**config.mk**
```make
export PLATFORM = ihp-sg13g2
export DESIGN_NAME = count_snapshot_fifo
export DESIGN_NICKNAME = d
export VERILOG_FILES = /design/src/rtl/count_snap_pkg.sv /design/src/rtl/count_snapshot_fifo_snap_fifo.sv /design/src/rtl/count_snapshot_fifo.sv
export SDC_FILE = /design/constraint.sdc
export NUM_CORES = 1
export LEC_CHECK = 0
export BUFFER_PORTS_ARGS = -buffer_cell sg13g2_buf_2
export CAP_MARGIN = 30
export CELL_PAD_IN_SITES_DETAIL_PLACEMENT = 1
export CELL_PAD_IN_SITES_GLOBAL_PLACEMENT = 2
export CORE_MARGIN = 20
export CORE_UTILIZATION = 46
export CTS_BUF_LIST = sg13g2_buf_4
export DETAILED_ROUTE_END_ITERATION = 8
export MAX_ROUTING_LAYER = Metal4
export PLACE_DENSITY_LB_ADDON = 0.25
export SYNTH_ARGS = -nofsm -noshare
export SYNTH_HDL_FRONTEND = slang
export SYNTH_SLANG_ARGS = --single-unit
```
**constraint.sdc**
```tcl
create_clock -name clk -period 2.75 [get_ports clk]
set_input_delay 0.6875 -clock clk [delete_from_list [all_inputs] [get_ports clk]]
set_output_delay 0.6875 -clock clk [all_outputs]
set_load 0.02 [all_outputs]
```
**src/rtl/count_snap_pkg.sv**
```systemverilog
// Shared constants for the count snapshot FIFO: default sizes and the
// wrap-counter width with its saturation value.
package count_snap_pkg;

    localparam int CW_DEFAULT    = 8;
    localparam int DEPTH_DEFAULT = 4;
    localparam int WRAP_W        = 8;

    localparam logic [WRAP_W-1:0] WRAP_SAT = '1;

    // Saturating increment used by the wrap-event counter.
    function automatic logic [WRAP_W-1:0] wrap_inc(input logic [WRAP_W-1:0] v);
        return (v == WRAP_SAT) ? v : v + 1'b1;
    endfunction

endpackage

```
**src/rtl/count_snapshot_fifo_snap_fifo.sv**
```systemverilog
// snap_fifo: circular storage for snapshots. Pointers wrap naturally because
// DEPTH is a power of two. A push while full is accepted only with a pop in
// the same cycle; a pop while empty is ignored. rdata reads 0 when empty.
module snap_fifo #(
    parameter int W     = 8,
    parameter int DEPTH = 4
) (
    input  logic                     clk,
    input  logic                     rst,
    input  logic                     push,
    input  logic                     pop,
    input  logic [W-1:0]             wdata,
    output logic [W-1:0]             rdata,
    output logic                     full,
    output logic                     empty,
    output logic [$clog2(DEPTH):0]   level
);

    localparam int AW = $clog2(DEPTH);
    localparam int LW = AW + 1;

    logic [W-1:0]  mem_q [DEPTH];
    logic [AW-1:0] wr_ptr_q, wr_ptr_d;
    logic [AW-1:0] rd_ptr_q, rd_ptr_d;
    logic [LW-1:0] level_q, level_d;
    logic          push_ok, pop_ok;

    assign empty   = (level_q == '0);
    assign full    = (level_q == LW'(DEPTH));
    assign pop_ok  = pop & ~empty;
    assign push_ok = push & (~full | pop_ok);
    assign level   = level_q;
    assign rdata   = empty ? '0 : mem_q[rd_ptr_q];

    // Next pointer and occupancy values from the accepted push/pop pair.
    always_comb begin
        wr_ptr_d = wr_ptr_q;
        rd_ptr_d = rd_ptr_q;
        level_d  = level_q;
        if (push_ok) wr_ptr_d = wr_ptr_q + 1'b1;
        if (pop_ok)  rd_ptr_d = rd_ptr_q + 1'b1;
        case ({push_ok, pop_ok})
            2'b10:   level_d = level_q + 1'b1;
            2'b01:   level_d = level_q - 1'b1;
            default: level_d = level_q;
        endcase
    end

    // Pointer and occupancy registers, cleared asynchronously.
    always_ff @(posedge clk or negedge rst) begin
        if (!rst) begin
            wr_ptr_q <= '0;
            rd_ptr_q <= '0;
            level_q  <= '0;
        end else begin
            wr_ptr_q <= wr_ptr_d;
            rd_ptr_q <= rd_ptr_d;
            level_q  <= level_d;
        end
    end

    // Storage array; contents are never read while empty, so no reset.
    always_ff @(posedge clk) begin
        if (push_ok) mem_q[wr_ptr_q] <= wdata;
    end

endmodule

```
**src/rtl/count_snapshot_fifo.sv**
```systemverilog
// count_snapshot_fifo: watches an upstream counter, counts its wrap events
// (saturating), and queues count snapshots on trig while en is high.
// Optional feature macro COUNT_SNAPSHOT_WRAPTAG_EN adds out_wrap, the wrap
// count (including a wrap in the capture cycle) stored with each snapshot.
// Handshake: a transfer happens on a clock edge where out_valid and
// out_ready are both 1; out_data is held while out_valid=1 and out_ready=0.
module count_snapshot_fifo
    import count_snap_pkg::*;
#(
    parameter int DEPTH = DEPTH_DEFAULT,
    parameter int CW    = CW_DEFAULT
) (
    input  logic                     clk,
    input  logic                     rst,
    input  logic [CW-1:0]            count_in,
    input  logic                     en,
    input  logic                     trig,
    output logic                     out_valid,
    input  logic                     out_ready,
    output logic [CW-1:0]            out_data,
    output logic [$clog2(DEPTH):0]   level,
    output logic                     overflow,
`ifdef COUNT_SNAPSHOT_WRAPTAG_EN
    output logic [WRAP_W-1:0]        out_wrap,
`endif
    output logic [WRAP_W-1:0]        wrap_cnt
);

`ifdef COUNT_SNAPSHOT_WRAPTAG_EN
    localparam int FW = CW + WRAP_W;
`else
    localparam int FW = CW;
`endif

    logic [CW-1:0]     prev_count_q;
    logic [WRAP_W-1:0] wrap_cnt_q, wrap_cnt_d;
    logic              overflow_q, overflow_d;
    logic              wrap_evt, capture, push, pop, full, empty;
    logic [FW-1:0]     fifo_wdata, fifo_rdata;

    assign wrap_evt = (prev_count_q == '1) && (count_in == '0);
    assign capture  = en & trig;
    assign pop      = ~empty & out_ready;
    assign push     = capture & (~full | pop);

    // Wrap counter and sticky overflow next-state.
    always_comb begin
        wrap_cnt_d = wrap_cnt_q;
        overflow_d = overflow_q;
        if (wrap_evt) wrap_cnt_d = wrap_inc(wrap_cnt_q);
        if (capture && full && !pop) overflow_d = 1'b1;
    end

    // Previous count, wrap counter and overflow registers.
    always_ff @(posedge clk or negedge rst) begin
        if (!rst) begin
            prev_count_q <= '0;
            wrap_cnt_q   <= '0;
            overflow_q   <= 1'b0;
        end else begin
            prev_count_q <= count_in;
            wrap_cnt_q   <= wrap_cnt_d;
            overflow_q   <= overflow_d;
        end
    end

`ifdef COUNT_SNAPSHOT_WRAPTAG_EN
    assign fifo_wdata = {wrap_cnt_d, count_in};
    assign out_wrap   = fifo_rdata[FW-1:CW];
`else
    assign fifo_wdata = count_in;
`endif

    snap_fifo #(
        .W     (FW),
        .DEPTH (DEPTH)
    ) u_fifo (
        .clk   (clk),
        .rst   (rst),
        .push  (push),
        .pop   (pop),
        .wdata (fifo_wdata),
        .rdata (fifo_rdata),
        .full  (full),
        .empty (empty),
        .level (level)
    );

    assign out_valid = ~empty;
    assign out_data  = fifo_rdata[CW-1:0];
    assign overflow  = overflow_q;
    assign wrap_cnt  = wrap_cnt_q;

endmodule

```
==> results of run 1 <==
-- worst max-delay path: cells and delay by family (launching register included) --
kind,cells,cell delay [ns]
muxes,1,0.29
buffers and inverters,2,0.40
and+or+nand+nor,1,0.09
DFF,1,0.34
-- worst max-delay path by stage --
stage | from | end | slack [ns] | cells after the start
2_1_floorplan | count_in[2] | wrap_cnt[6]$_DFFE_PN0P_ | 1.17 | 4
3_3_place_gp | trig | u_fifo.mem_q[3][2]$_DFFE_PP_ | 0.70 | 5
3_5_place_dp | trig | u_fifo.mem_q[3][2]$_DFFE_PP_ | 0.67 | 5
4_1_cts | u_fifo.rd_ptr_q[0]$_DFFE_PN0P_ | out_data[6] | 0.68 | 4
5_1_grt | u_fifo.rd_ptr_q[0]$_DFFE_PN0P_ | out_data[6] | 0.60 | 4
6_report | u_fifo.rd_ptr_q[0]$_DFFE_PN0P_ | out_data[5] | 0.72 | 4
-- registers in the layout, indices dropped and copies added, names as in the netlist --
register and cells:
overflow 1, prev_count_q 8, u_fifo.level 3, u_fifo.mem_q 32, u_fifo.rd_ptr_q 2, u_fifo.wr_ptr_q 2, wrap_cnt 8
-- layer usage --
metal	vias up	share of wire [%]	routed length (µm)	GRT usage [%]
Metal1	827	-	-	-
Metal2	640	55	4020	14.0
Metal3	4	45	3290	8.71
Metal4	0	0.37	27	0
Metal5	-	0	0	-
-- cell type report --
| cell class | instances | area, µm² | share of cell area [%] |
|---|---|---|---|
| Multi-Input combinational cell | 109 | 1660 | 32.1 |
| Sequential cell | 56 | 2740 | 53.0 |
| Tie cell | 32 | 232 | 4.49 |
| Clock buffer | 9 | 131 | 2.53 |
| Timing Repair Buffer | 43 | 372 | 7.19 |
| Inverter | 6 | 32.7 | 0.631 |
-- placed cells by master, fill, tap and decap left out, drive strengths merged, types with 2 or more instances in the layout --
cell type and instances:
nor3 3, nand4 6, nor2 2, nand2 5, mux2 35, dfrbpq 56
inv 6, tiehi 32, mux4 8, buf 52, nand3b 2, o21ai 4
xnor2 8, a21oi 4, nor2b 10, and2 4, or4 2, nand3 7
-- kinds of logic after synthesis --
group           Yosys count
other cells               1
flops                    56
xor+xnor                  9
compound gates           11
mux                      43
buf+inv                  15
simple gates             46
-- report_power, final --
part           total [mW]  switching, mW  internal [mW]
sequential           1.60          0.126           1.48
combinational       0.716          0.289          0.427
clock               0.286          0.165          0.121
==> out/metrics.yaml, run 1 <==
hold_path:
  hold_class: "register to register"
  hold_depth: 1
  min_to: "overflow$_DFFE_PN0P_"
  worstHoldStart: "overflow$_DFFE_PN0P_"
critical_path:
  critical_path_arrival_ns: 1.34
  endpoint_kind: "primary output"
  cpPeakStageDelay_ns: 0.34
  r2r.worst_path.cells: 5
  r2r-start: "u_fifo.level[2]$_DFFE_PN0P_"
  cp_cell_sequence: "buf_1 > mux4_1 > nor2b_1 > buf_2"
  cp-start-kind: "register"
  critPathRequiredTime_ns: 2.06
  r2r_setup_slack_ns: 1.17
  cp_max_fo: 6
  cp_slowest_cell: "dfrbpq_1"
  critPathKind: "register to primary output"
  worstReg2RegEnd: "u_fifo.mem_q[3][2]$_DFFE_PP_"
final_layout:
  antenna_cells: 0
  layout.cells.non_filler: 255
  areaGrowthSynthToFinish_pct: 14.4
  fill_cells: 560
  final_nets: 270
  utilization_pct: 55.4
  drive_above_1_share_pct: 19.2
  final_cell_area_mm2: 0.00517
placed_design:
  hpwl_um: 5540
  routabilityCongestion: 0.602
  portBuffers: 33
  place_ws_ns: 0.666
  placedCellCount: 246
  placed_area_mm2: 0.00504
yosys:
  synth_common_cells: "dfrbpq_1, mux2_1, nor2b_1"
  synth_area_leaders: "dfrbpq_1, mux2_1, mux4_1"
  synth-simple-area-share_pct: 10.5
  ys_seq_area_share_pct: 60.7
  synthMuxAreaShare_pct: 20.9
  synth_top_area_share_pct: 60.7
  syn_inst: 181
  synth_cell_types: 30
  synth.avg_cell_area_um2: 25.0
  synthFlopType: "dfrbpq_1"
  yosysWarnings: 1
  post-synth-top-count-cell: "dfrbpq_1"
  synth_comb_area_leader: "multiplexers"
  synth_compound_gate_area_share_pct: 2.45
  synthXorXnorAreaFrac_pct: 2.89
  synth_area_mm2: 0.00452
  synth_area_leader_cell: "dfrbpq_1"
  synth_seq_cells: 56
clocking:
  cts.sinks: 56
  hold_buffers: 0
  cts_setup_buffers: 0
  clk_pin_slew_ns: 0.05
  cts_tree: "done"
  root_buffer: "buf_4"
  clk_latency_ns: 0.23
  cts_inserted_buffers: 9
  postCtsResizedCells: 0
  cts_buffer_depth: 2
  htreeDepth: 3
power:
  powerDensity_mw_per_mm2: 504
  peakVddDrop_v: 0.00327
  p_leak_nw: 270
  p_total_mw: 2.60
sta:
  drv_slew: 0
  rsz0062_at_grt: "false"
  hold_viol: 0
  drv_fanout: 0
  skew_ns: 0.00441
  setup_viol: 0
  slew_headroom_pct: 76.2
  max_freq_mhz: 492
  fin_ws_ns: 0.718
  min_period_ns: 2.03
  tightestPinTransition_ns: 0.597
  fin_tns_setup_ns: 0
  period_share_pct: 73.9
  whs_ns: 0.284
global_routing:
  grt_first_pass_wirelength_um: 11700
  grtUsageTotal_pct: 7.68
  grt.overflow.total: 0
  antenna_found_initial: 0
  grt_pass1_vias: 1703
  grt_max_degree: 9
status:
  status: "finished, final reports clean"
floorplan:
  row_count: 25
  taps: 0
  start_util_pct: 48.4
  die_w_um: 139
  die-area_mm2: 0.0194
  pin_count: 34
  die_h_um: 139
  core_mm2: 0.00934
route:
  ant_nets: 0
  viasPerCell: 5.77
  firstDrtPassIters: 4
  remaining_drc_errors: 0
  drt_iter0_drc: 47
  vias: 1471
  wl_um: 7340
  wire_per_inst_um: 28.8
flow_run:
  maxCapViolations: 0
Note: power is estimated with default switching activity, not from simulation.
==> run 2, diff against run 1 <==
Settings changed: CORE_UTILIZATION 46 to 43.
Clock period 2.75 ns to 1.9 ns, I/O delays scaled along.
==> run 2 against run 1 <==
Compared with the run above: sequential share of layout area shrank 0.41 points; combinational power grew 45%; sequential power grew 44%; die area grew 5.0%; final cell count grew 2.0%; register-to-register slack lost 0.67 ns; critical path depth is the same; hold slack gained 0.00059 ns; critical path type unchanged.
==> out/metrics.yaml, run 2 (synthesis gave the netlist of run 1 again) <==
sta:
  skew_ns: 0.00448  # was 0.00441 ns
  hold_viol: 0  # unchanged
  whs_ns: 0.284  # about the same
  slew_headroom_pct: 87.3  # was 76.2%
  drv_fanout: 0  # unchanged
  max_freq_mhz: 579
  setup_viol: 0  # unchanged
  fin_tns_setup_ns: 0  # unchanged
  min_period_ns: 1.73
  fin_ws_ns: 0.173  # was 0.718 ns
  tightestPinTransition_ns: 0.318  # was 0.597 ns
  drv_slew: 0  # unchanged
  period_share_pct: 90.9
  rsz0062_at_grt: "false"  # unchanged
floorplan:
  taps: 0  # unchanged
  pin_count: 34  # unchanged
  row_count: 26  # was 25
  die_h_um: 143  # was 139 µm
  start_util_pct: 45.0  # was 48.4%
  core_mm2: 0.0100  # was 0.00934 mm²
  die_w_um: 143  # was 139 µm
  die-area_mm2: 0.0203  # was 0.0194 mm²
power:
  power.share.clock_pct: 10.9  # was 11.0%
  intPower_mw: 2.93  # was 2.02 mW
  combPwrFrac_pct: 27.6  # was 27.5%
  switching_share_pct: 21.9  # was 22.3%
  powerDensity_mw_per_mm2: 720  # was 504 mW/mm²
  peakVddDrop_v: 0.00428  # was 0.00327 V
  p_seq_share_pct: 61.5  # about the same
  p_leak_nw: 309  # was 270 nW
  p_total_mw: 3.76  # was 2.60 mW
  switching_power_mw: 0.822  # was 0.580 mW
route:
  vias: 1515  # was 1471
  remaining_drc_errors: 0  # unchanged
  drt_iter0_drc: 68  # was 47
  route.metal3.wl_um: 3280  # was 3290 µm
  wl_um: 7260  # was 7340 µm
  ant_nets: 0  # unchanged
  wl_metal4_um: 15  # was 27 µm
  firstDrtPassIters: 4  # unchanged
  wl_metal2_um: 3960  # was 4020 µm
  wire_per_inst_um: 27.9  # was 28.8 µm
  viasPerCell: 5.83  # was 5.77
clocking:
  root_buffer: "buf_4"  # unchanged
  postCtsResizedCells: 0  # unchanged
  cts_inserted_buffers: 9  # unchanged
  clk_latency_ns: 0.22  # was 0.23 ns
  cts_setup_buffers: 0  # unchanged
  cts_buffer_depth: 2  # unchanged
  hold_buffers: 0  # unchanged
  cts.sinks: 56  # unchanged
  cts_tree: "done"  # unchanged
  clk_pin_slew_ns: 0.05  # about the same
  htreeDepth: 3  # unchanged
final_layout:
  multi_input_area_mm2: 0.00166  # unchanged
  areaGrowthSynthToFinish_pct: 15.3  # was 14.4%
  utilization_pct: 51.9  # was 55.4%
  drive_above_1_share_pct: 19.6  # was 19.2%
  final_nets: 275  # was 270
  largest_register: "u_fifo.mem_q"  # unchanged
  fill_cells: 623  # was 560
  layout.cells.non_filler: 260  # was 255
  final_cell_area_mm2: 0.00521  # was 0.00517 mm²
  largest_reg_flops: 32  # unchanged
  final_common_cell: "dfrbpq_1"  # unchanged
  layout_common_cells: "dfrbpq_1, buf_2, tiehi"  # unchanged
  antenna_cells: 0  # unchanged
  seq_area_mm2: 0.00274  # unchanged
placed_design:
  placed_area_mm2: 0.00508  # was 0.00504 mm²
  placedCellCount: 251  # was 246
  place_ws_ns: 0.295  # was 0.666 ns
  routabilityCongestion: 0.604  # was 0.602
  hpwl_um: 5450  # was 5540 µm
  portBuffers: 33  # unchanged
global_routing:
  grtUsageTotal_pct: 7.16  # was 7.68%
  grt_first_pass_wirelength_um: 11600  # was 11700 µm
  grt_max_degree: 9  # unchanged
  antenna_found_initial: 0  # unchanged
  grt_pass1_vias: 1747  # was 1703
  grt.overflow.total: 0  # unchanged
hold_path:
  hold_class: "register to register"  # unchanged
status:
  status: "finished, final reports clean"  # unchanged
critical_path:
  cp_max_fo: 6  # unchanged
  endpoint_kind: "primary output"  # unchanged
  critPathKind: "register to primary output"  # unchanged
  critPathRequiredTime_ns: 1.42  # was 2.06 ns
  cp-start-kind: "register"  # unchanged
  critical_path_arrival_ns: 1.25  # was 1.34 ns
flow_run:
  maxCapViolations: 0  # unchanged
## run 2: changes by cell type in the layout (fill, tap and decap cells not counted)
cell	before	now
buf_2	33	35
buf_1	10	13
## run 2: worst paths after layout
path                                                      from                            to  slack [ns]  depth (start not counted)
worst max-delay path            u_fifo.rd_ptr_q[0]$_DFFE_PN0P_                   out_data[7]        0.17                          4
worst min-delay path                      overflow$_DFFE_PN0P_          overflow$_DFFE_PN0P_        0.28                          1
worst max register to register     u_fifo.level[2]$_DFFE_PN0P_  u_fifo.mem_q[2][2]$_DFFE_PP_        0.50                          6
worst min register to register            overflow$_DFFE_PN0P_          overflow$_DFFE_PN0P_        0.28                          1
max in group asynchronous                                  rst     prev_count_q[1]$_DFF_PN0_        1.03                          3
min in group asynchronous                                  rst   u_fifo.level[1]$_DFFE_PN0P_        0.45                          1
## run 2: cell type report
type / count / area share (%)
Sequential cell: 56 / 52.6
Multi-Input combinational cell: 109 / 31.9
Timing Repair Buffer: 48 / 7.90
Tie cell: 32 / 4.46
Clock buffer: 9 / 2.51
Inverter: 6 / 0.627
## run 2: worst max-delay path, stage by stage (launching register included)
cell,delay (ns)
dfrbpq_1,0.33
buf_2,0.24
mux4_1,0.26
nor2b_1,0.08
buf_2,0.11
## run 2: routing by layer
metal	vias up	share of wire (%)	track usage, %
Metal5	-	0	-
Metal4	0	0.21	0
Metal3	2	45	8.41
Metal2	684	55	12.7
Metal1	829	-	-
## run 2: power groups by stage
| stage | Sequential [mW] | Combinational, mW | Clock, mW |
|---|---|---|---|
| 6_report | 2.31 | 1.04 | 0.409 |
| 5_1_grt | 2.34 | 1.13 | 0.472 |
| 4_1_cts | 2.32 | 1.07 | 0.433 |
| 3_5_place_dp | 2.34 | 1.06 | 0 |
| 3_3_place_gp | 2.33 | 1.05 | 0 |
| 2_1_floorplan | 2.26 | 0.806 | 0 |
==> run 3, diff against run 2 <==
Settings changed: RECOVER_POWER from default to 100.
==> run 3 against run 2 <==
Compared with the run above: count of clock-buffer cells in the layout is the same; via count up 0.86%; core utilization down 0.74 points; setup slack worse by 0.0048 ns; final cell count did not move; largest power group unchanged.
==> out/metrics.yaml, run 3 (synthesis gave the netlist of run 1 again) <==
status:
  status: "finished, final reports clean"  # unchanged
final_layout:
  largest_reg_flops: 32  # unchanged
  layout_common_cells: "dfrbpq_1, buf_1, tiehi"  # was dfrbpq_1, buf_2, tiehi
  final_common_cell: "dfrbpq_1"  # unchanged
  areaGrowthSynthToFinish_pct: 13.6  # was 15.3%
  drive_above_1_share_pct: 6.92  # was 19.6%
  final_nets: 275  # unchanged
  largest_register: "u_fifo.mem_q"  # unchanged
  layout.cells.non_filler: 260  # unchanged
  antenna_cells: 0  # unchanged
clocking:
  htreeDepth: 3  # unchanged
  clk_latency_ns: 0.23  # was 0.22 ns
  cts_setup_buffers: 0  # unchanged
  cts_tree: "done"  # unchanged
  hold_buffers: 0  # unchanged
  cts.sinks: 56  # unchanged
  cts_inserted_buffers: 9  # unchanged
  clk_pin_slew_ns: 0.05  # about the same
  postCtsResizedCells: 0  # unchanged
  root_buffer: "buf_4"  # unchanged
  cts_buffer_depth: 2  # unchanged
sta:
  setup_viol: 0  # unchanged
  slew_headroom_pct: 78.2  # was 87.3%
  hold_viol: 0  # unchanged
  skew_ns: 0.00468  # was 0.00448 ns
  rsz0062_at_grt: "false"  # unchanged
  tightestPinTransition_ns: 0.547  # was 0.318 ns
  drv_fanout: 0  # unchanged
  max_freq_mhz: 577  # was 579 MHz
  fin_tns_setup_ns: 0  # unchanged
  min_period_ns: 1.73  # about the same
  drv_slew: 0  # unchanged
  period_share_pct: 91.2  # was 90.9%
critical_path:
  cp_slowest_cell: "dfrbpq_1"  # unchanged
  r2r-start: "u_fifo.level[2]$_DFFE_PN0P_"  # unchanged
  endpoint_kind: "primary output"  # unchanged
  cp-start-kind: "register"  # unchanged
  crit_buf_inv: 2  # unchanged
  r2r.worst_path.cells: 6  # unchanged
  cp_top_family: "buffers and inverters"  # unchanged
  r2r_setup_slack_ns: 0.51  # was 0.50 ns
  critPathKind: "register to primary output"  # unchanged
  worstReg2RegEnd: "u_fifo.mem_q[2][2]$_DFFE_PP_"  # unchanged
  critical_path_arrival_ns: 1.26  # was 1.25 ns
  critPathRequiredTime_ns: 1.42  # about the same
  cp_cell_sequence: "buf_2 > mux4_1 > nor2b_1 > buf_1"  # was buf_2 > mux4_1 > nor2b_1 > buf_2
  cpPeakStageDelay_ns: 0.33  # about the same
  cp_max_fo: 6  # unchanged
power:
  intPower_mw: 2.90  # was 2.93 mW
  combPwrFrac_pct: 26.9  # was 27.6%
  switching_power_mw: 0.815  # was 0.822 mW
  p_leak_nw: 312  # was 309 nW
  power.share.clock_pct: 11.0  # was 10.9%
  peakVddDrop_v: 0.00416  # was 0.00428 V
  powerDensity_mw_per_mm2: 722  # was 720 mW/mm²
  p_seq_share_pct: 62.1  # was 61.5%
  switching_share_pct: 22.0  # was 21.9%
placed_design:
  portBuffers: 33  # unchanged
  hpwl_um: 5450  # unchanged
  routabilityCongestion: 0.604  # unchanged
  placedCellCount: 251  # unchanged
flow_run:
  maxCapViolations: 0  # unchanged
global_routing:
  grtUsageTotal_pct: 7.16  # unchanged
  grt_first_pass_wirelength_um: 11600  # unchanged
  antenna_found_initial: 0  # unchanged
  grt.overflow.total: 0  # unchanged
  grt_max_degree: 9  # unchanged
  grt_pass1_vias: 1747  # unchanged
route:
  ant_nets: 0  # unchanged
  wire_per_inst_um: 27.8  # was 27.9 µm
  remaining_drc_errors: 0  # unchanged
  viasPerCell: 5.88  # was 5.83
  firstDrtPassIters: 4  # unchanged
  drt_iter0_drc: 66  # was 68
  vias: 1528  # was 1515
  wl_um: 7230  # was 7260 µm
floorplan:
  core_mm2: 0.0100  # unchanged
  die_h_um: 143  # unchanged
  taps: 0  # unchanged
  die_w_um: 143  # unchanged
  die-area_mm2: 0.0203  # unchanged
  pin_count: 34  # unchanged
  row_count: 26  # unchanged
  start_util_pct: 45.0  # unchanged
hold_path:
  hold_class: "register to register"  # unchanged
  worstHoldStart: "overflow$_DFFE_PN0P_"  # unchanged
  min_to: "overflow$_DFFE_PN0P_"  # unchanged
  hold_depth: 1  # unchanged
run 3: cell count changes in the layout (fill, tap and decap cells not counted):
cell | before | now
buf_1 | 13 | 44
buf_2 | 35 | 4
nor3_1 | 1 | 2
nor3_2 | 2 | 1
nor4_1 | 0 | 1
nor4_2 | 1 | 0
run 3: stage by stage:
stage          hold WS, ns  cell area (µm²)  utilization [%]  power (mW)  setup WS, ns
5_1_grt              0.296             5140             51.1        3.91        0.0841
2_1_floorplan        0.299             4750                -        3.07         0.531
6_report             0.283             5140             51.1        3.71         0.168
3_5_place_dp         0.274             5080             50.6        3.40         0.295
3_3_place_gp         0.273             5080             50.6        3.38         0.318
4_1_cts              0.291             5210             51.9        3.82         0.144
run 3: worst max path at each step:
stage                                   startpoint                       to  slack (ns)  depth (start not counted)
floorplan                              count_in[2]  wrap_cnt[6]$_DFFE_PN0P_        0.53                          4
global placement                       count_in[2]  wrap_cnt[6]$_DFFE_PN0P_        0.32                          5
detailed placement                     count_in[2]  wrap_cnt[6]$_DFFE_PN0P_        0.30                          5
CTS                 u_fifo.rd_ptr_q[0]$_DFFE_PN0P_              out_data[7]        0.14                          4
global route        u_fifo.rd_ptr_q[0]$_DFFE_PN0P_              out_data[7]        0.08                          4
finish              u_fifo.rd_ptr_q[0]$_DFFE_PN0P_              out_data[7]        0.17                          4
run 3: power groups by stage:
stage,sequential [mW],combinational (mW),clock (mW)
floorplan,2.26,0.806,0
global placement,2.33,1.05,0
detailed placement,2.34,1.06,0
CTS,2.32,1.07,0.433
global route,2.34,1.10,0.472
finish,2.30,0.999,0.409
run 3: cell type report:
cell class	count	area [µm²]
flip-flops and latches	56	2740
repair buffers	48	356
multi-input cells	109	1640
fillers	630	4910
tie cells	32	232
inverters	6	32.7
clock buffers	9	131
run 3: layer usage:
| layer | track usage [%] | routed length, µm | vias up |
|---|---|---|---|
| Metal5 | - | 0 | - |
| Metal1 | - | - | 829 |
| Metal3 | 8.41 | 3280 | 8 |
| Metal4 | 0 | 24 | 0 |
| Metal2 | 12.7 | 3930 | 691 |
